--- config.mk ---
export PLATFORM = asap7
export DESIGN_NAME = fifo_ctrl
export DESIGN_NICKNAME = d
export VERILOG_FILES = /design/src/rtl/fifo_pkg.sv /design/src/rtl/fifo_ptr.sv /design/src/rtl/fifo_ctrl.sv
export SDC_FILE = /design/constraint.sdc
export NUM_CORES = 1
export LEC_CHECK = 0
export BUFFER_PORTS_ARGS = -buffer_cell BUFx2_ASAP7_75t_R
export CORE_MARGIN = 1
export CORE_UTILIZATION = 43
export CORNER = BC
export CTS_BUF_LIST = BUFx4_ASAP7_75t_R BUFx8_ASAP7_75t_R
export DETAILED_ROUTE_END_ITERATION = 8
export GPL_TIMING_DRIVEN = 0
export PLACE_DENSITY = 0.68
export RECOVER_POWER = 50
export SLEW_MARGIN = 15
export SYNTH_ARGS = -nofsm -noshare
export SYNTH_HDL_FRONTEND = slang
export SYNTH_HIERARCHICAL = 1
export SYNTH_MINIMUM_KEEP_SIZE = 0
export SYNTH_SLANG_ARGS = --single-unit
--- constraint.sdc ---
# times in ps, capacitances in fF
create_clock -name clk -period 490 [get_ports clk]
set_input_delay 24.5 -clock clk [delete_from_list [all_inputs] [get_ports clk]]
set_output_delay 24.5 -clock clk [all_outputs]
set_load 5 [all_outputs]
--- src/rtl/fifo_pkg.sv ---
// Shared constants for the synchronous FIFO control core: mode selectors,
// default geometry and threshold levels.
package fifo_pkg;

    localparam bit FWFT_ON  = 1'b1;
    localparam bit FWFT_OFF = 1'b0;

    localparam int K_DEF      = 4;
    localparam int AF_LVL_DEF = 12;
    localparam int AE_LVL_DEF = 2;

    function automatic int depth_of(input int k);
        return 1 << k;
    endfunction

endpackage

--- src/rtl/fifo_ptr.sv ---
// Enable-driven binary pointer that wraps modulo 2^K; used for both the
// write and the read address of the FIFO RAM.
module fifo_ptr #(
    parameter int K = 4
) (
    input  logic         clk,
    input  logic         rst_n,
    input  logic         en,
    output logic [K-1:0] ptr
);

    always_ff @(posedge clk or negedge rst_n) begin
        if (!rst_n) begin
            ptr <= '0;
        end else if (en) begin
            // NOTE: clocked state uses <= so every register samples pre-edge values.
            ptr <= ptr + K'(1);
        end
    end

endmodule

--- src/rtl/fifo_ctrl.sv ---
// FIFO control core: pointers, RAM enables, occupancy count, status and
// sticky error flags around a 1-cycle-latency dual-port RAM.
module fifo_ctrl
    import fifo_pkg::*;
#(
    parameter bit fwft   = FWFT_ON,
    parameter int K      = K_DEF,
    parameter int AF_LVL = AF_LVL_DEF,
    parameter int AE_LVL = AE_LVL_DEF
) (
    input  logic         clk,
    input  logic         rst_n,
    input  logic         wr_req,
    input  logic         rd_req,
    input  logic         clr_err,
    output logic         ram_we,
    output logic [K-1:0] ram_waddr,
    output logic         ram_re,
    output logic [K-1:0] ram_raddr,
    output logic         dout_valid,
    output logic         full,
    output logic         empty,
    output logic         almost_full,
    output logic         almost_empty,
    output logic [K:0]   count,
    output logic         overflow,
    output logic         underflow
);

    localparam int         DEPTH   = depth_of(K);
    localparam logic [K:0] DEPTH_V = (K+1)'(DEPTH);
    localparam logic [K:0] AF_V    = (K+1)'(AF_LVL);
    localparam logic [K:0] AE_V    = (K+1)'(AE_LVL);

    logic       push_ok;
    logic       pop_ok;
    logic [K:0] mem_cnt;
    logic [K:0] count_next;
    logic       dout_valid_next;

    // Flags depend only on registered count/dout_valid, never on the requests.
    assign full         = (count == DEPTH_V);
    assign empty        = fwft ? ~dout_valid : (count == '0);
    assign almost_full  = (count >= AF_V);
    assign almost_empty = (count <= AE_V);

    assign ram_we = push_ok;

    always_comb begin
        // NOTE: every signal written here is assigned before any branch, so no latch is inferred.
        push_ok    = wr_req & ~full;
        pop_ok     = rd_req & ~empty;
        mem_cnt    = count - (K+1)'(fwft & dout_valid);
        count_next = count;

        // In FWFT mode the RAM read register is the output stage: refill it
        // whenever it is empty or being drained and RAM still holds words.
        ram_re          = fwft ? ((mem_cnt != '0) & (~dout_valid | pop_ok)) : pop_ok;
        dout_valid_next = fwft ? (ram_re | (dout_valid & ~pop_ok)) : ram_re;

        unique case ({push_ok, pop_ok})
            2'b10:   count_next = count + (K+1)'(1);
            2'b01:   count_next = count - (K+1)'(1);
            default: count_next = count;
        endcase
    end

    always_ff @(posedge clk or negedge rst_n) begin
        if (!rst_n) begin
            count      <= '0;
            dout_valid <= 1'b0;
            overflow   <= 1'b0;
            underflow  <= 1'b0;
        end else begin
            count      <= count_next;
            dout_valid <= dout_valid_next;
            // A new error event in the clearing cycle keeps the flag set.
            overflow   <= (wr_req & full)  | (overflow  & ~clr_err);
            underflow  <= (rd_req & empty) | (underflow & ~clr_err);
        end
    end

    fifo_ptr #(.K(K)) u_wptr (
        .clk   (clk),
        .rst_n (rst_n),
        .en    (push_ok),
        .ptr   (ram_waddr)
    );

    fifo_ptr #(.K(K)) u_rptr (
        .clk   (clk),
        .rst_n (rst_n),
        .en    (ram_re),
        .ptr   (ram_raddr)
    );

endmodule

# == After elaboration in Yosys (flattened, before gate mapping) ==
# Cells that the tools add are included.
# classes
n_addsub,5
n_bitwise,16
n_mux,1
n_eq_ne,3
n_reduce_logical,2
order_cmp,2
# op_table
cell,count
5-bit case mux with 2 select lines,1
"4-bit by 1-bit adder with 4-bit output, second input constant",2
1-bit bitwise AND,8
"5-bit by 1-bit adder with 5-bit output, second input constant",1
"5-bit == test, second input constant",1
"5-bit by 4-bit greater-or-equal comparator with 1-bit output, second input constant",1
"5-bit by 2-bit less-or-equal comparator with 1-bit output, second input constant",1
5-bit nonzero test,1
5-bit by 1-bit subtractor with 5-bit output,1
"5-bit by 1-bit subtractor with 5-bit output, second input constant",1
1-bit inverter,4
1-bit OR,4
"2-bit by 1-bit == test with 1-bit output, second input constant",1
"2-bit == test, second input constant",1
2-bit nonzero test,1
# totals
in_bits,5
output_inout_bits,22
elab_cells,35
register_bits,16

# == Longest topological paths before layout ==
# Gate-level depths: netlist of the first run.
# depth
ltp_word,5
mapped_depth,10
depth_no_buf,9

# == Cells and area by module ==
# Netlist of the first run, hierarchy kept.
# by_module_without_submodules
mod,cells_each,seq_area_each_um2,area_each_um2,instances
fifo_ctrl,57,3.033,8.034,1
fifo_ptr,16,1.516,2.770,2

# == Worst setup path after synthesis of the first run ==
# No wires, ideal clock.
# synth_timing
kind,reg2reg
start,register count[0]
end,register count[3]
arrival_time_ps,251.8
t_required_ps,474.4
setup_ps,15.6
synth_period_minus_slack_ps,267.5
setup_slack_ps,222.5
stages_incl_launch_ff,10
path_buffers,0
cell_sequence,DFFASRHQNx1 INVx8 OA31x2 NOR2x1 FAx1 INVx1 FAx1 OR4x1 OA21x2 XNOR2x1
# synth_between
elab_chain_len,5
elab_cells_between_ends,9
cone_classes,add/sub: 2; eq/ne: 3; mux: 1; bitwise: 2; reduce/logical: 1
# synth_rtl
element,line_no,rtl
from (decl),fifo_ctrl.sv:25,"output logic [K:0] count,"
from (signal assigned),fifo_ctrl.sv:75,count <= count_next;
5-bit == test *,fifo_ctrl.sv:42,assign full = (count == DEPTH_V);
1-bit inverter *,fifo_ctrl.sv:51,push_ok = wr_req & ~full;
1-bit bitwise AND *,fifo_ctrl.sv:51,
net ram_we,fifo_ctrl.sv:16,"output logic ram_we,"
2-bit by 1-bit == test with 1-bit output or 2-bit == test (tied branches),fifo_ctrl.sv:61,"unique case ({push_ok, pop_ok})"
5-bit case mux with 2 select lines or 2-bit nonzero test (tied branches),--,
# The timed path passes the listed nets; every way through them passes the cells marked *.
# A chain may end at the register's enable or synchronous reset.

# == Worst setup path after layout of the first run ==
# layout_timing
start,register count[0]
end,register count[3]
# layout_between
elab_chain_len,5
elab_cells_between_ends,9
cone_classes,add/sub: 2; eq/ne: 3; mux: 1; bitwise: 2; reduce/logical: 1
# layout_rtl
element,line_no
5-bit == test,fifo_ctrl.sv:42
1-bit inverter,fifo_ctrl.sv:51
1-bit bitwise AND,fifo_ctrl.sv:51
2-bit by 1-bit == test with 1-bit output or 2-bit == test (tied branches),fifo_ctrl.sv:61
5-bit case mux with 2 select lines or 2-bit nonzero test (tied branches),--
# Parallel ways exist; a longest one is shown, timed or not.

==> flow_summary.ini, run 1 <==
[run]
drv_cap = 0

[critical_path]
crit_chain = INVx8 > OA31x2 > NOR2x1 > FAx1 > INVx1 > FAx1 > OR4x1 > OA21x2 > XNOR2x1
cp.required_ps = 513
worstSetupStartpointType = flip-flop
r2r_start = count[0]$_DFFE_PN0P_
crit_start = count[0]$_DFFE_PN0P_
reg2regPathDepth = 9
path_class = flip-flop to flip-flop
arrival_ps = 289
crit_path_frequent_cell = FAx1
r2r_end = count[3]$_DFFE_PN0P_
rrSetupSlack_ps = 224
critPathCaptureType = flip-flop
cpMaxStageDelayCell = DFFASRHQNx1
cpPeakStageDelay_ps = 66
crit_fanout = 8

[run_status]
outcome = finished, final reports clean

[clock_network]
cts.path.max_buffers = 2
post_cts_resized = 0
clock-sinks = 16
cts-root-buf = BUFx4
clk_pin_slew_ps = 14
h-tree-depth = 1
cts_buffers = 3
worst_skew_pair.late_latency_ps = 37
cts_tree = built

[detailed_routing]
drc = 0
totalWireLength_um = 229
vias = 893
firstDrtPassIters = 3
drtIter0Drc = 27
wire_per_inst_um = 1.32
ant_nets = 0
avgViaCountPerCell = 5.13

[sta]
timing.hold.ws_ps = 2.61
fin_crit_sh_pct = 54.3
rsz0062_at_grt = false
tns_ps = 0
fin_worst_skew_ps = 1.91
finalHoldViolCount = 0
slew_headroom_pct = 80.8
worstMarginPinSlew_ps = 61.3
fmax_ghz = 3.76
period_needed_ps = 266
maxSlewViolCount = 0
setup_viol = 0

[placed_design]
hpwl_um = 186
postPlaceCellArea_um2 = 17.2
routabilityCongestion = 0.495
numPortBuffers = 26

[die]
die_w_um = 7.62
io_pins = 27
dieHeight_um = 7.62
core-area_um2 = 30.0
core.rowCount = 20
die_area_um2 = 58.0
initial_utilization_pct = 45.2

[cells_and_area]
nets = 142
finalInstanceArea_um2 = 17.8
syn2layout_area_growth_pct = 31.4
antennaDiodeCount = 0
layout-drive-gt1-share_pct = 45.5
final_common_cell = BUFx2
final_core_util_pct = 59.4
layout_common_cells = 28 x BUFx2, 16 x DFFASRHQNx1, 16 x TIEHIx1, 13 x INVx1, 7 x XNOR2x1

[synthesis]
yosysUniqueCellTypes = 29
async_flop_share_pct = 100
syn-instance-count = 89
yosys_register_bits = 16
synth.yosys.seq_area_share_pct = 44.7
syn_area_um2 = 13.6
ys_warn_count = 34
syn_avg_cell_area_um2 = 0.153
synthFlopType = DFFASRHQNx1

[global_route]
grt_max_degree = 17
grt_pass1_vias = 891
grt_pass1_wl_um = 377
grt.total_usage_pct = 5.02
grt.overflow.total = 0

[pwr]
ir_drop_mv = 9.11
p_total_mw = 0.347
p_per_area_nw_per_um2 = 19500
power.leakage_nw = 9.18

[hold_path]
hold_path.class = input port to async pin
state kept, by name (all words and copies together) (netlist names):
| signal | flops |
|---|---|
| count | 5 |
| dout_valid | 1 |
| overflow | 1 |
| u_rptr/ptr | 4 |
| u_wptr/ptr | 4 |
| underflow | 1 |
cells in the mapped netlist, types with 2 or more instances:
master,count,area [um2]
OA21x2,4,0.408
XNOR2x1,7,1.22
AO22x1,2,0.262
AND4x2,4,0.467
NOR2x1,4,0.350
INVx3,4,0.292
DFFASRHQNx1,16,6.07
FAx1,2,0.408
TIEHIx1,3,0.131
INVx1,13,0.569
AND2x2,2,0.175
AND3x2,2,0.204
INVx4,2,0.175
AOI21x1,2,0.233
INVx2,2,0.117
NAND2x1,4,0.350
XNOR2x2,4,0.642
worst max-delay path by stage:
stage | depth (start not counted) | to
final | 9 | count[3]$_DFFE_PN0P_
after global routing | 9 | count[3]$_DFFE_PN0P_
after CTS | 9 | count[3]$_DFFE_PN0P_
after detailed placement | 9 | count[3]$_DFFE_PN0P_
after global placement | 9 | count[3]$_DFFE_PN0P_
after floorplan | 9 | count[3]$_DFFE_PN0P_
worst max-delay path, delay by kind of cell (launching register included):
kind	cells	cell delay (ps)
buffers and inverters	2	29
adders and majority gates	2	49
DFF	1	66
and+or+nand+nor	2	39
AOI/OAI and AO/OA	2	51
xor gates and xnor gates	1	15
metal layers:
metal | GRT usage [%] | vias up | wire [um]
M1 | - | 336 | -
M2 | 9.64 | 490 | 82
M3 | 10.4 | 50 | 114
M4 | 1.98 | 17 | 19
M5 | 2.67 | 0 | 12
M6 | 0 | 0 | 0
M7 | 0 | - | 0
power breakdown:
part           switching (mW)  leakage (nW)  total (mW)  internal, mW
Sequential             0.0300          1.89       0.111        0.0815
Combinational           0.110          6.91       0.196        0.0865
Clock                  0.0155         0.381      0.0393        0.0238
Total                   0.155          9.18       0.347         0.192
logic make-up (layout without fill, tap and decap cells):
logic type               after synthesis  after routing  synth area share (%)
buffers and inverters                 23             55                  10.6
AND/OR/NAND/NOR                       21             21                  15.5
flip-flops                            16             16                  44.7
AO/OA/AOI/OAI                         13             13                  11.5
XOR/XNOR                              11             11                  13.7
other                                  3             16                 0.967
adder cells (fa/ha/maj)                2              2                  3.01
through the flow:
| step | setup slack, ps | cells |
|---|---|---|
| 2_1_floorplan | 223 | 102 |
| 3_3_place_gp | 226 | 168 |
| 3_5_place_dp | 226 | 168 |
| 4_1_cts | 223 | 174 |
| 5_1_grt | 215 | 174 |
| 6_report | 224 | 174 |
area by class of cell:
class	instances	area, um2
Multi-Input combinational cell	47	5.93
Buffer	1	0.146
Clock buffer	4	0.481
Fill cell	186	12.2
Sequential cell	16	6.07
Timing Repair Buffer	28	2.04
Inverter	22	1.30
Tap cell	40	1.17
Tie cell	16	0.700
timing repair:
action / 4_1_cts / 5_1_grt
hold buffers: 2 / 0
hold endpoints to repair: 17 / 0
setup buffers: 0 / 0
(Power assumes the default switching activity.)
==> inputs of run 2 (changes only) <==
==> constraint.sdc (replaced) <==
# times in ps, capacitances in fF
create_clock -name clk -period 250 [get_ports clk]
set_input_delay 12.5 -clock clk [delete_from_list [all_inputs] [get_ports clk]]
set_output_delay 12.5 -clock clk [all_outputs]
set_load 5 [all_outputs]
==> run 2 against run 1 <==
Net effect: utilization rose by 2.8 points; combinational power rose by 110%; register-to-register slack got worse by 210 ps; cell count increased by 5.2%; clock power grew 98%; setup slack worse by 210 ps; sequential power up 86%; clock skew is 0.18 ps lower; sequential cell count did not move; sequential share of layout area is 1.5 points lower; maximum frequency rose by 12%.
==> flow_summary.ini, run 2 (same netlist as run 1, synthesis figures left out) <==
[sta]
setup_viol = 0
tns_ps = 0
period_needed_ps = 237
fmax_ghz = 4.21
finalHoldViolCount = 0
rsz0062_at_grt = false
worst_slack_ps = 12.5
fin_worst_skew_ps = 1.73
fin_crit_sh_pct = 95.0
worstMarginPinSlew_ps = 52.6
slew_headroom_pct = 83.6
maxSlewViolCount = 0

[critical_path]
reg2regPathDepth = 10
r2r_end = count[3]$_DFFE_PN0P_
cpMaxStageDelayCell = DFFASRHQNx1
critPathBufInv = 2
cp-endpoint = count[3]$_DFFE_PN0P_
cp.required_ps = 274
cp_num_cells = 10
path_delay_family = adder cells
r2r_start = count[1]$_DFFE_PN0P_
crit_start = count[1]$_DFFE_PN0P_
cpPeakStageDelay_ps = 43
critPathCaptureType = flip-flop
path_class = flip-flop to flip-flop
crit_path_frequent_cell = FAx1
crit_chain = BUFx6f > NAND3x1 > OA31x2 > NOR2x2 > FAx1 > INVx1 > FAx1 > OR4x1 > OA21x2 > XNOR2x1
arrival_ps = 262
rrSetupSlack_ps = 13
worstSetupStartpointType = flip-flop
crit_fanout = 7

[cells_and_area]
fillCellCount = 183
layout_common_cells = 33 x BUFx2, 16 x DFFASRHQNx1, 16 x TIEHIx1, 13 x INVx1, 7 x XNOR2x1
final_common_cell = BUFx2
reg_top3 = count (5), u_rptr/ptr (4), u_wptr/ptr (4)
largest_register_ffs = 5
syn2layout_area_growth_pct = 37.5
nets = 151
finalInstanceArea_um2 = 18.7
top_register = count
layout-drive-gt1-share_pct = 49.7
antennaDiodeCount = 0

[placed_design]
numPortBuffers = 26
dp_slack_ps = -2.92
hpwl_um = 181
postPlaceCellArea_um2 = 17.3
routabilityCongestion = 0.497

[detailed_routing]
ant_nets = 0
wl_m2_um = 83
vias = 951
firstDrtPassIters = 2
avgViaCountPerCell = 5.20
drc = 0
drtIter0Drc = 8
route.m3.wl_um = 114
totalWireLength_um = 235
routed-wl-m4_um = 25
wire_per_inst_um = 1.28

[die]
dieHeight_um = 7.62
io_pins = 27
core.rowCount = 20
initial_utilization_pct = 45.2
die_w_um = 7.62
core-area_um2 = 30.0
die_area_um2 = 58.0

[pwr]
ir_drop_mv = 18.7
p_seq_share_pct = 29.5
combPwrFrac_pct = 59.4
p_int_mw = 0.392
p_total_mw = 0.701
pwr-share-clk_pct = 11.1
p_per_area_nw_per_um2 = 37600
p_sw_share_pct = 44.1
p_switching_mw = 0.309
power.leakage_nw = 9.79

[clock_network]
post_cts_resized = 0
h-tree-depth = 1
clock-sinks = 16
cts-root-buf = BUFx4
cts.path.max_buffers = 2
cts_buffers = 3
cts_tree = built
worst_skew_pair.late_latency_ps = 37
clk_pin_slew_ps = 15

[run_status]
outcome = finished, final reports clean

[global_route]
grt_pass1_vias = 968
grt.overflow.total = 0
grt_pass1_wl_um = 409
grt_max_degree = 17
grt.total_usage_pct = 5.39

[hold_path]
hold_path.class = input port to async pin

[run]
drv_cap = 0
-- run 2: cell types whose count changed in the layout (fill, tap and decap cells not counted), sizes merged --
cell | before | now
BUF | 33 | 42
-- run 2: worst min-delay path by stage --
stage                     depth (start not counted)  start  slack [ps]                   end
after floorplan                                   0  rst_n          -4  count[0]$_DFFE_PN0P_
after global placement                            1  rst_n          19    overflow$_DFF_PN0_
after detailed placement                          1  rst_n          19   underflow$_DFF_PN0_
after CTS                                         3  rst_n           3   underflow$_DFF_PN0_
after global routing                              3  rst_n           3   underflow$_DFF_PN0_
final                                             3  rst_n           1   underflow$_DFF_PN0_
-- run 2: layer usage --
metal  GRT usage (%)  vias up  part of all wire (%)
M1                 -      356                     -
M7                 0        -                     0
M5              2.31        0                   5.1
M6                 0        0                     0
M3              11.1       60                    49
M4              2.12       17                    11
M2              10.9      518                    35
-- run 2: tightest hold or removal path, delay by kind of cell --
kind     cells  cell delay, ps
buf+inv      3              49
-- run 2: per-stage QoR --
step	std cells	hold WS (ps)	utilization, %
after floorplan	102	-4.40	-
after global placement	168	19.1	57.5
after detailed placement	168	19.1	57.5
after CTS	183	2.94	62.1
after global routing	183	3.41	62.1
final	183	1.08	62.1
-- run 2: cell type report --
class / count / area [um2] / area share, %
tie: 16 / 0.700 / 3.75
buffer: 1 / 0.146 / 0.781
multi-input combinational: 47 / 5.99 / 32.1
tap: 40 / 1.17 / 6.25
timing repair buffer: 37 / 2.81 / 15.1
sequential: 16 / 6.07 / 32.5
clock buffer: 4 / 0.481 / 2.58
inverter: 22 / 1.30 / 6.95
-- run 2: power by group through the flow --
stage | Sequential [mW] | Clock [mW] | Combinational [mW]
final | 0.207 | 0.0777 | 0.417
after global routing | 0.209 | 0.0814 | 0.432
after CTS | 0.207 | 0.0788 | 0.420
after detailed placement | 0.222 | 0 | 0.385
after global placement | 0.221 | 0 | 0.382
after floorplan | 0.217 | 0 | 0.309
-- run 2: timing repair --
| action | in CTS | in global routing |
|---|---|---|
| setup buffers | 4 | 0 |
| hold endpoints to repair | 19 | 0 |
| setup endpoints to repair | 1 | 0 |
| hold buffers | 7 | 0 |
==> inputs of run 3 (changes only) <==
--- a/config.mk
+++ b/config.mk
@@ -7,12 +7,11 @@
 export LEC_CHECK = 0
 export BUFFER_PORTS_ARGS = -buffer_cell BUFx2_ASAP7_75t_R
 export CORE_MARGIN = 1
-export CORE_UTILIZATION = 43
+export CORE_UTILIZATION = 39
 export CORNER = BC
 export CTS_BUF_LIST = BUFx4_ASAP7_75t_R BUFx8_ASAP7_75t_R
 export DETAILED_ROUTE_END_ITERATION = 8
 export GPL_TIMING_DRIVEN = 0
-export PLACE_DENSITY = 0.68
 export RECOVER_POWER = 50
 export SLEW_MARGIN = 15
 export SYNTH_ARGS = -nofsm -noshare
==> run 3 against run 2 <==
Net effect: final area grew 0.31%; setup slack gained 1.4 ps; register-to-register slack is essentially flat; clock-buffer cell count unchanged; global-route usage down 0.11 points; via count down 3.9%; sequential power about the same; sequential cell count unchanged; clock power down 0.9%; clock skew is 0.083 ps higher; critical path type unchanged; critical endpoint unchanged.
==> flow_summary.ini, run 3 (same netlist as run 1, synthesis figures left out) <==
[run_status]
outcome = finished, final reports clean

[critical_path]
crit_fanout = 7
cp.required_ps = 275
arrival_ps = 261
critPathCaptureType = flip-flop
path_class = flip-flop to flip-flop
worstSetupStartpointType = flip-flop

[cells_and_area]
nets = 151
final_common_cell = BUFx2
largest_register_ffs = 5
layout_common_cells = 33 x BUFx2, 16 x DFFASRHQNx1, 16 x TIEHIx1, 13 x INVx1, 7 x XNOR2x1
multi_input_area_um2 = 5.99
syn2layout_area_growth_pct = 37.9
top_register = count
reg_top3 = count (5), u_rptr/ptr (4), u_wptr/ptr (4)
antennaDiodeCount = 0
layout-drive-gt1-share_pct = 49.7
final_cells = 185
fillCellCount = 188
register_area_um2 = 6.07

[die]
die_w_um = 7.90
core.rowCount = 21
io_pins = 27
initial_utilization_pct = 41.0
core-area_um2 = 33.1
die_area_um2 = 62.4
dieHeight_um = 7.90

[pwr]
power.leakage_nw = 9.79
ir_drop_mv = 17.8
p_total_mw = 0.699
p_per_area_nw_per_um2 = 37300

[global_route]
grt_pass1_vias = 967
grt_pass1_wl_um = 410
grt.total_usage_pct = 5.28
grt_max_degree = 17
grt.overflow.total = 0

[placed_design]
numPortBuffers = 26
dp_slack_ps = -2.22
routabilityCongestion = 0.481
hpwl_um = 180
dp.cells = 170

[sta]
worst_slack_ps = 14.0
period_needed_ps = 236
fmax_ghz = 4.24
setup_viol = 0
timing.hold.ws_ps = 0.721
tns_ps = 0
maxSlewViolCount = 0
fin_worst_skew_ps = 1.81
rsz0062_at_grt = false
slew_headroom_pct = 83.5
fin_crit_sh_pct = 94.4
worstMarginPinSlew_ps = 52.7
finalHoldViolCount = 0

[detailed_routing]
firstDrtPassIters = 2
vias = 914
drtIter0Drc = 19
drc = 0
routed-wl-m4_um = 24
ant_nets = 0
totalWireLength_um = 235
wl_m2_um = 84
route.m3.wl_um = 109
avgViaCountPerCell = 4.94
wire_per_inst_um = 1.27

[clock_network]
clk_pin_slew_ps = 14
cts_buffers = 3
cts_tree = built
h-tree-depth = 1
cts-root-buf = BUFx4
cts.path.max_buffers = 2
clock-sinks = 16
worst_skew_pair.late_latency_ps = 37

[run]
drv_cap = 0

[hold_path]
hold_path.class = input port to async pin
-- run 3: final cells by class --
cell class                      instances  area share [%]
Clock buffer                            4            2.57
Buffer                                  1           0.779
Tie cell                               16            3.74
Timing Repair Buffer                   37            15.0
Multi-Input combinational cell         47            32.0
Sequential cell                        16            32.4
Inverter                               22            6.93
Tap cell                               42            6.54
-- run 3: worst max-delay path, cell delays in order, from the launching register on --
cell	delay, ps
DFFASRHQNx1	43
BUFx6f	18
NAND3x1	14
OA31x2	26
NOR2x2	12
FAx1	22
INVx1	15
FAx1	24
OR4x1	17
OA21x2	17
XNOR2x1	15
-- run 3: worst paths after layout --
kind,from,to,slack [ps],cells past startpoint
worst max-delay path,count[1]$_DFFE_PN0P_,count[3]$_DFFE_PN0P_,14,10
worst min-delay path,rst_n,count[4]$_DFFE_PN0P_,0.7,3
worst max register to register,count[1]$_DFFE_PN0P_,count[3]$_DFFE_PN0P_,14,10
worst min register to register,u_rptr/ptr[3]$_DFFE_PN0P_,u_rptr/ptr[3]$_DFFE_PN0P_,40,1
max in group asynchronous,rst_n,u_wptr/ptr[3]$_DFFE_PN0P_,236,3
min in group clk,clr_err,underflow$_DFF_PN0_,4,4
-- run 3: repair_timing --
action	in CTS	in global routing
gates resized for setup	0	0
setup buffers	4	0
endpoints found under the setup margin	1	0
endpoints found under the hold margin	19	0
hold buffers	7	0
-- run 3: layer usage --
metal | track usage [%] | share of wire, % | vias up
M1 | - | - | 352
M4 | 1.93 | 10 | 18
M6 | 0 | 0 | 0
M7 | 0 | 0 | -
M2 | 11.0 | 36 | 490
M3 | 10.2 | 46 | 54
M5 | 3.07 | 6.8 | 0
-- run 3: through the flow --
stage | cell area [um2] | util [%]
2_1_floorplan | 14.2 | -
3_3_place_gp | 17.3 | 52.4
3_5_place_dp | 17.3 | 52.4
4_1_cts | 18.7 | 56.6
5_1_grt | 18.7 | 56.6
6_report | 18.7 | 56.6
-- run 3: power breakdown --
part	internal, mW	switching (mW)	total [mW]	leakage (nW)
Clock	0.0466	0.0304	0.0770	0.381
Combinational	0.186	0.230	0.415	7.52
Sequential	0.160	0.0471	0.207	1.89
